**src/rtl/fpga_scan_loader.sv**
```systemverilog
// Scan-chain configuration loader for the fabric edge connection chain.
// Serialises host words into the chain and reads it back by rotating it.
module fpga_scan_loader #(
  parameter int CHAIN_LEN  = 256,
  parameter int WORD_WIDTH = 8
) (
  input  logic                  scan_clk_i,
  input  logic                  reset_i,
  input  logic                  cfg_start_i,
  input  logic                  cfg_mode_i,
  input  logic [WORD_WIDTH-1:0] cfg_data_i,
  input  logic                  cfg_valid_i,
  output logic                  cfg_ready_o,
  output logic [WORD_WIDTH-1:0] rd_data_o,
  output logic                  rd_valid_o,
  input  logic                  rd_ready_i,
  output logic                  busy_o,
  output logic                  cfg_done_o,
  output logic                  cfg_loaded_o,
  output logic                  conn_scan_en_o,
  output logic                  conn_scan_in_o,
  input  logic                  conn_scan_out_i
);

  localparam int CW = $clog2(CHAIN_LEN + 1);
  localparam int WW = $clog2(WORD_WIDTH + 1);
  localparam logic [CW-1:0] CHAIN_LAST = CW'(CHAIN_LEN - 1);
  localparam logic [CW-1:0] CHAIN_END  = CW'(CHAIN_LEN);
  localparam logic [CW-1:0] CNT_ONE    = CW'(1);
  localparam logic [WW-1:0] WORD_LAST  = WW'(WORD_WIDTH - 1);
  localparam logic [WW-1:0] WCNT_ONE   = WW'(1);

  typedef enum logic [2:0] {
    IDLE     = 3'd0,
    LD_WAIT  = 3'd1,
    LD_SHIFT = 3'd2,
    RB_SHIFT = 3'd3,
    RB_HOLD  = 3'd4,
    DONE     = 3'd5
  } state_t;

  state_t                state_q, state_d;
  logic [CW-1:0]         bit_cnt_q, bit_cnt_d;
  logic [WW-1:0]         word_cnt_q, word_cnt_d;
  logic [WORD_WIDTH-1:0] sr_q, sr_d;
  logic [WORD_WIDTH-1:0] rd_q, rd_d;
  logic                  loaded_q, loaded_d;
  logic                  op_load_q, op_load_d;
  logic [WORD_WIDTH-1:0] rb_word_s;
  logic                  last_bit_s;
  logic                  last_word_bit_s;

  // Readback assembly fills from the MSB so the first chain-out bit ends in the LSB.
  if (WORD_WIDTH > 1) begin : g_rb_wide
    assign rb_word_s = {conn_scan_out_i, sr_q[WORD_WIDTH-1:1]};
  end else begin : g_rb_narrow
    assign rb_word_s = conn_scan_out_i;
  end

  assign last_bit_s      = (bit_cnt_q == CHAIN_LAST);
  assign last_word_bit_s = (word_cnt_q == WORD_LAST);
  assign rd_data_o       = rd_q;
  assign cfg_loaded_o    = loaded_q;

  // State and datapath registers.
  always_ff @(posedge scan_clk_i) begin
    if (reset_i) begin
      state_q    <= IDLE;
      bit_cnt_q  <= '0;
      word_cnt_q <= '0;
      sr_q       <= '0;
      rd_q       <= '0;
      loaded_q   <= 1'b0;
      op_load_q  <= 1'b0;
    end else begin
      state_q    <= state_d;
      bit_cnt_q  <= bit_cnt_d;
      word_cnt_q <= word_cnt_d;
      sr_q       <= sr_d;
      rd_q       <= rd_d;
      loaded_q   <= loaded_d;
      op_load_q  <= op_load_d;
    end
  end

  // Next-state, datapath updates and state-decoded outputs.
  always_comb begin
    state_d        = state_q;
    bit_cnt_d      = bit_cnt_q;
    word_cnt_d     = word_cnt_q;
    sr_d           = sr_q;
    rd_d           = rd_q;
    loaded_d       = loaded_q;
    op_load_d      = op_load_q;
    cfg_ready_o    = 1'b0;
    rd_valid_o     = 1'b0;
    busy_o         = 1'b1;
    cfg_done_o     = 1'b0;
    conn_scan_en_o = 1'b0;
    conn_scan_in_o = 1'b0;
    case (state_q)
      IDLE: begin
        busy_o = 1'b0;
        if (cfg_start_i) begin
          bit_cnt_d  = '0;
          word_cnt_d = '0;
          op_load_d  = ~cfg_mode_i;
          if (cfg_mode_i) begin
            state_d = RB_SHIFT;
          end else begin
            loaded_d = 1'b0;
            state_d  = LD_WAIT;
          end
        end else begin
          state_d = IDLE;
        end
      end
      LD_WAIT: begin
        cfg_ready_o = 1'b1;
        if (cfg_valid_i) begin
          sr_d       = cfg_data_i;
          word_cnt_d = '0;
          state_d    = LD_SHIFT;
        end else begin
          state_d = LD_WAIT;
        end
      end
      LD_SHIFT: begin
        conn_scan_en_o = 1'b1;
        conn_scan_in_o = sr_q[0];
        sr_d           = sr_q >> 1;
        bit_cnt_d      = bit_cnt_q + CNT_ONE;
        word_cnt_d     = word_cnt_q + WCNT_ONE;
        // Chain end wins over word end, so a partial last word's high bits never shift.
        if (last_bit_s) begin
          state_d = DONE;
        end else if (last_word_bit_s) begin
          state_d = LD_WAIT;
        end else begin
          state_d = LD_SHIFT;
        end
      end
      RB_SHIFT: begin
        conn_scan_en_o = 1'b1;
        conn_scan_in_o = conn_scan_out_i;
        sr_d           = rb_word_s;
        bit_cnt_d      = bit_cnt_q + CNT_ONE;
        word_cnt_d     = word_cnt_q + WCNT_ONE;
        if (last_bit_s || last_word_bit_s) begin
          rd_d    = rb_word_s >> (WORD_LAST - word_cnt_q);
          state_d = RB_HOLD;
        end else begin
          state_d = RB_SHIFT;
        end
      end
      RB_HOLD: begin
        rd_valid_o = 1'b1;
        if (rd_ready_i) begin
          word_cnt_d = '0;
          if (bit_cnt_q == CHAIN_END) begin
            state_d = DONE;
          end else begin
            state_d = RB_SHIFT;
          end
        end else begin
          state_d = RB_HOLD;
        end
      end
      DONE: begin
        cfg_done_o = 1'b1;
        state_d    = IDLE;
        if (op_load_q) begin
          loaded_d = 1'b1;
        end else begin
          loaded_d = loaded_q;
        end
      end
      default: begin
        state_d = IDLE;
      end
    endcase
  end

endmodule

```
**config.mk**
```make
export PLATFORM = ihp-sg13g2
export DESIGN_NAME = fpga_scan_loader
export DESIGN_NICKNAME = d
export VERILOG_FILES = /design/src/rtl/fpga_scan_loader.sv
export SDC_FILE = /design/constraint.sdc
export NUM_CORES = 1
export LEC_CHECK = 0
export ABC_AREA = 1
export BUFFER_PORTS_ARGS = -buffer_cell sg13g2_buf_2
export CAP_MARGIN = 15
export CORE_AREA = 20 20 109 112
export DETAILED_ROUTE_END_ITERATION = 12
export DIE_AREA = 0 0 129 132
export PLACE_DENSITY = 0.7
export SYNTH_ARGS = -nofsm -noshare
export SYNTH_HDL_FRONTEND = slang
export SYNTH_SLANG_ARGS = --single-unit
export TNS_END_PERCENT = 5
```
**constraint.sdc**
```tcl
create_clock -name scan_clk_i -period 1.35 [get_ports scan_clk_i]
set_input_delay 0.135 -clock scan_clk_i [delete_from_list [all_inputs] [get_ports scan_clk_i]]
set_output_delay 0.135 -clock scan_clk_i [all_outputs]
set_load 0.005 [all_outputs]
```
; ---- Word level (Yosys, flattened, before mapping)
; Index checks and enable logic that the tools add are counted.
[classes]
n_reduce_logical = 13
n_bitwise = 1
n_eq_ne = 13
n_mux = 27
shifts = 1
add_sub_neg = 3
[ops]
columns = cell, count
row1 = case mux 8 bit (3 select lines), 1
row2 = case mux 9 bit (2 select lines), 1
row3 = case mux 4 bit (4 select lines), 1
row4 = two-way mux 3 bit, 5
row5 = case mux 3 bit (5 select lines), 1
row6 = two-way mux 4 bit, 3
row7 = != test 2 bit (second input constant), 5
row8 = adder 9 x 1 -> 9 bit (second input constant), 1
row9 = equality test 9 x 8 -> 1 bit (second input constant), 1
row10 = equality test 9 bit (second input constant), 1
row11 = two-way mux 9 bit, 1
row12 = two-way mux 1 bit, 8
row13 = two-way mux 8 bit, 1
row14 = AND reduction 2 bit, 4
row15 = AND reduction 4 bit, 2
row16 = right shift 8 x 4 -> 8 bit, 1
row17 = equality test 3 x 2 -> 1 bit (second input constant), 2
row18 = equality test 3 bit (second input constant), 2
row19 = two-way mux 2 bit, 3
row20 = adder 4 x 1 -> 4 bit (second input constant), 1
row21 = equality test 4 x 3 -> 1 bit (second input constant), 1
row22 = case mux 1 bit (2 select lines), 2
row23 = nonzero test 2 bit, 2
row24 = nonzero test 4 bit, 1
row25 = 7 further kinds, 7
[word_totals]
word_cells = 65
reg_bits = 34
out_inout_bits = 15
input_bits = 15

; ---- Depth between registers and ports, before layout
[depth]
depth_word = 4
mapped_depth = 10
ltp_nobuf = 9

; ---- Worst setup path before layout
; No wires, ideal clock.
[synth_timing]
kind = reg-to-reg
start = register bit_cnt_q[0]
end = register rd_q[2], in the netlist rd_data_o[2]
t_required_ns = 1.230
stages_incl_launch_ff = 9
period_less_slack_ns = 0.982
setup_time_ns = 0.120
arrival_ns = 0.861
setup_slack_ns = 0.368
path_buffers = 0
cell_sequence = dfrbpq_1 nand2_2 nor2_2 nand3_1 nand2_2 nand2_2 nand2_1 nand2_1 nor2b_1
[synth_via]
elab_chain_len = 3
[synth_lines]
columns = element, line_no
row1 = start: declaration, 43  ; logic [CW-1:0] bit_cnt_q, bit_cnt_d;
row2 = start signal: assignment, 77  ; bit_cnt_q <= bit_cnt_d;
row3 = equality test 9 x 8 -> 1 bit, 60  ; assign last_bit_s = (bit_cnt_q == CHAIN_LAST);
row4 = logical OR 1 bit, 149  ; if (last_bit_s || last_word_bit_s) begin
row5 = AND reduction 2 bit (no source line), -
row6 = end signal: assignment, 80  ; rd_q <= rd_d;
row7 = end: declaration, 46  ; logic [WORD_WIDTH-1:0] rd_q, rd_d;
; Every way passes these cells.
; A chain may end at the register's enable or synchronous reset.

; ---- Worst setup path after layout
[layout_timing]
start = register state_q[1]
end = output port conn_scan_in_o
[layout_via]
elab_chain_len = 2
elab_cells_between_ends = 3
classes_between = eq/ne: 2 / mux: 1
[layout_lines]
columns = element, line_no
row1 = start: declaration, 42  ; state_t state_q, state_d;
row2 = start signal: assignment, 76  ; state_q <= state_d;
row3 = equality test 3 x 2 -> 1 bit, 101  ; case (state_q)
row4 = case mux 1 bit (2 select lines) *, 101
row5 = end: declaration, 21  ; output logic conn_scan_in_o,
; Mark *: on every way between the ends. The rest lies on a longest branch, timed or not.

==> summary.txt <==
Drt
  • DRT Metal2 WL: approximately 3800 microns
  • Remaining number of nets flagged by the antenna check after routing: 0
  • Number of detailed-routing iterations run before antenna repair: 4
  • Number of violations reported at the end of detailed-routing iteration 0: 80
  • Wire length on Metal4: around 190 microns
  • DRC violation count after routing: 0
  • Via count of the routed design: about 2,000
  • Metal3 wirelength from detailed routing: 3244 microns
  • Wire per inst: 18.77 microns
  • WL final: just over 7000 microns
  • Avg Vias per Cell: 5.290

Clocking
  • Maximum level of the CTS H-tree: 3
  • Clock root buffer: buf_4
  • Clock network latency to the later pin of the worst-skew pair: 230 ps
  • Maximum count of clock buffers along a single path: 2
  • Clk pin slew, worst setup/hold paths: 40 ps
  • TritonCTS clock tree: done
  • Clock buffer count from CTS: 9
  • # clock sinks: 34

Yosys
  • Yosys warning count: 1
  • Register area share after synthesis: 43.47%
  • Synth top area cells: dfrbpq_1, nand2_1, nor2_1, a21oi_1, o21ai_1
  • Cell variety after synth: 22
  • Per-instance average area after synthesis: around 13 sq um
  • Post-synthesis cell area: 3832 sq um
  • #FFs+latches synth: 34
  • Portion of synthesized cell area occupied by the leading cell type: 43.47%
  • Post-synthesis cell count: a little over 300
  • Yosys top cell by area: dfrbpq_1

STA
  • Fmax achieved: between 800 and 900 MHz
  • RSZ-0062 raised after global routing: true
  • Post-Route Skew: between 5 and 6 ps
  • Transition time at the pin with the least slew margin: 256.0 ps
  • Setup Total Neg Slack: 0 ps
  • Part of the cycle the worst path needs: roughly 90%
  • Setup slack after layout: about 130 ps
  • Hold Worst Slack: slightly above 80 ps
  • Worst slew slack as a fraction of its limit: roughly 90%
  • Final-report hold violation count: 0
  • Period minus WS final: approximately 1200 ps
  • Count of endpoints failing setup in the final report: 0
  • Final Max Tran Viols: 0
  • Number of max-fanout violations in the final report: 0

Die
  • Core box area: ~7700 sq um
  • Number of placed I/O pins: 30
  • Effective utilization at floorplan: a little under 50%
  • Tapcells inserted: 0
  • Overall die height: 132 microns
  • Die area: around 17,000 sq um
  • Cell Rows: 23
  • Horizontal die dimension: ~130 microns

Final layout
  • Number of nets in the layout: just under 400
  • Area Growth Syn to Fin: 17.28%
  • N_diodes: 0
  • Proportion of layout cells with a drive suffix above 1: 14.62%
  • Number of cells in the finished layout apart from fillers: approximately 380

Worst hold path
  • Hold Path Class: input pin to flip-flop

Global route
  • Total routing resource utilization after global routing: between 6 and 7%
  • Largest net degree at the start of global routing: 9
  • Via count of the first global-routing pass: 2,086
  • Initial antenna violation count: 0
  • Wire length of the first global-routing pass: 11,780 microns
  • Overflow left after global routing: 0

Worst setup path
  • Critical path data required time: 1220 ps
  • Launching element type of the critical path: flip-flop
  • Critical path data arrival time: 1090 ps
  • Kind of end point of the critical path: output port
  • Largest fanout on the critical path: 7
  • Kind of critical path: flip-flop to output port

Placement
  • Place WS: about 140 ps
  • Number of buffers added on ports: 29
  • Number of cells after detailed placement: 367
  • HPWL after detailed placement: about 5700 microns
  • Global placement routability congestion: around 0.50

Pwr
  • Leak Pwr: roughly 0.21 uW
  • Pwr/cell area: a little under 500 nW/um^2
  • VDD IR max: 4213 uV

Outcome
  • Run status: finished clean

Flow run
  • Maximum Capacitance Violations: 0
cells in the mapped netlist (all sizes together):
| master | count |
|---|---|
| nor2 | 48 |
| tiehi | 1 |
| nand2 | 76 |
| inv | 37 |
| buf | 8 |
| a22oi | 1 |
| nand3 | 18 |
| o21ai | 27 |
| dfrbpq | 34 |
| nand2b | 1 |
| nand3b | 1 |
| a21o | 1 |
| and2 | 3 |
| nor2b | 14 |
| nor3 | 7 |
| a21oi | 28 |
cells by family after synthesis:
group	Yosys count	share of synthesized area, %
and+or+nand+nor	168	35.32
AOI/OAI and AO/OA	57	13.78
buffers and inverters	45	7.244
DFF	34	43.47
other	1	0.1894
final timing paths:
path / startpoint / end / slack (ps) / cells past startpoint
hold / removal: reset_i / rd_data_o[7] / 80 / 2
hold reg to reg: sr_q[0] / sr_q[0] / 300 / 2
setup reg to reg: bit_cnt_q[0] / rd_data_o[2] / 130 / 8
setup / recovery: state_q[1] / conn_scan_in_o / 130 / 8
power breakdown:
part	total [uW]	switching, uW	internal, uW
Sequential	1450	24.2	1430
Combinational	252	166	86.0
Clock	511	253	257
Total	2220	444	1770
stage by stage:
step / cell area [sq um] / util [%] / total power, uW
after detailed placement: 4318 / 55.93 / 1717
after floorplan: 4072 / - / 1642
after global routing: 4494 / 58.21 / 2315
final: 4494 / 58.21 / 2215
after CTS: 4489 / 58.14 / 2231
after global placement: 4318 / 55.93 / 1714
per-layer routing:
| layer | track usage (%) | vias up | part of all wire (%) |
|---|---|---|---|
| Metal5 | 0 | - | 0 |
| Metal4 | 0 | 0 | 2.6 |
| Metal3 | 10.39 | 34 | 45 |
| Metal2 | 14.73 | 878 | 52 |
| Metal1 | - | 1114 | - |
flip-flops by register name (all words and copies together) (netlist names):
register	cells
bit_cnt_q	9
sr_q	8
cfg_loaded_o	1
rd_data_o	8
op_load_q	1
word_cnt_q	4
state_q	3
critical path: stages (launching register included):
cell and delay (ps):
dfrbpq_1 210, inv_1 70, nor2_2 60, inv_1 110
nor2_2 90, inv_1 70, nor2b_2 90, a21o_1 90
buf_2 70
layout by cell type, fill, tap and decap left out, types with 9 or more instances in the layout:
cell / synthesis / routed
nor2_1: 41 / 41
tiehi: 1 / 34
buf_4: 2 / 9
nand3_1: 18 / 18
nor2b_1: 14 / 13
nand2_1: 69 / 69
inv_1: 36 / 42
a21oi_1: 27 / 27
o21ai_1: 27 / 27
dfrbpq_1: 34 / 33
buf_1: 5 / 9
buf_2: 1 / 29
what timing repair did:
| action | 4_1_cts | 5_1_grt |
|---|---|---|
| setup endpoints to repair | 1 | 3 |
| hold buffers | 0 | 0 |
| pin swaps | 1 | 0 |
| setup buffers | 1 | 0 |
| gates resized for setup | 0 | 2 |
final cells by class:
cell class                      count  area, sq um
Inverter                           37        203.2
Fill cell                         470         3226
Tie cell                           34        246.8
Clock inverter                      6        32.66
Sequential cell                    34         1667
Timing Repair Buffer               38        328.4
Clock buffer                        9        130.6
Multi-Input combinational cell    225         1885
Note: power is estimated with default switching activity, not from simulation.
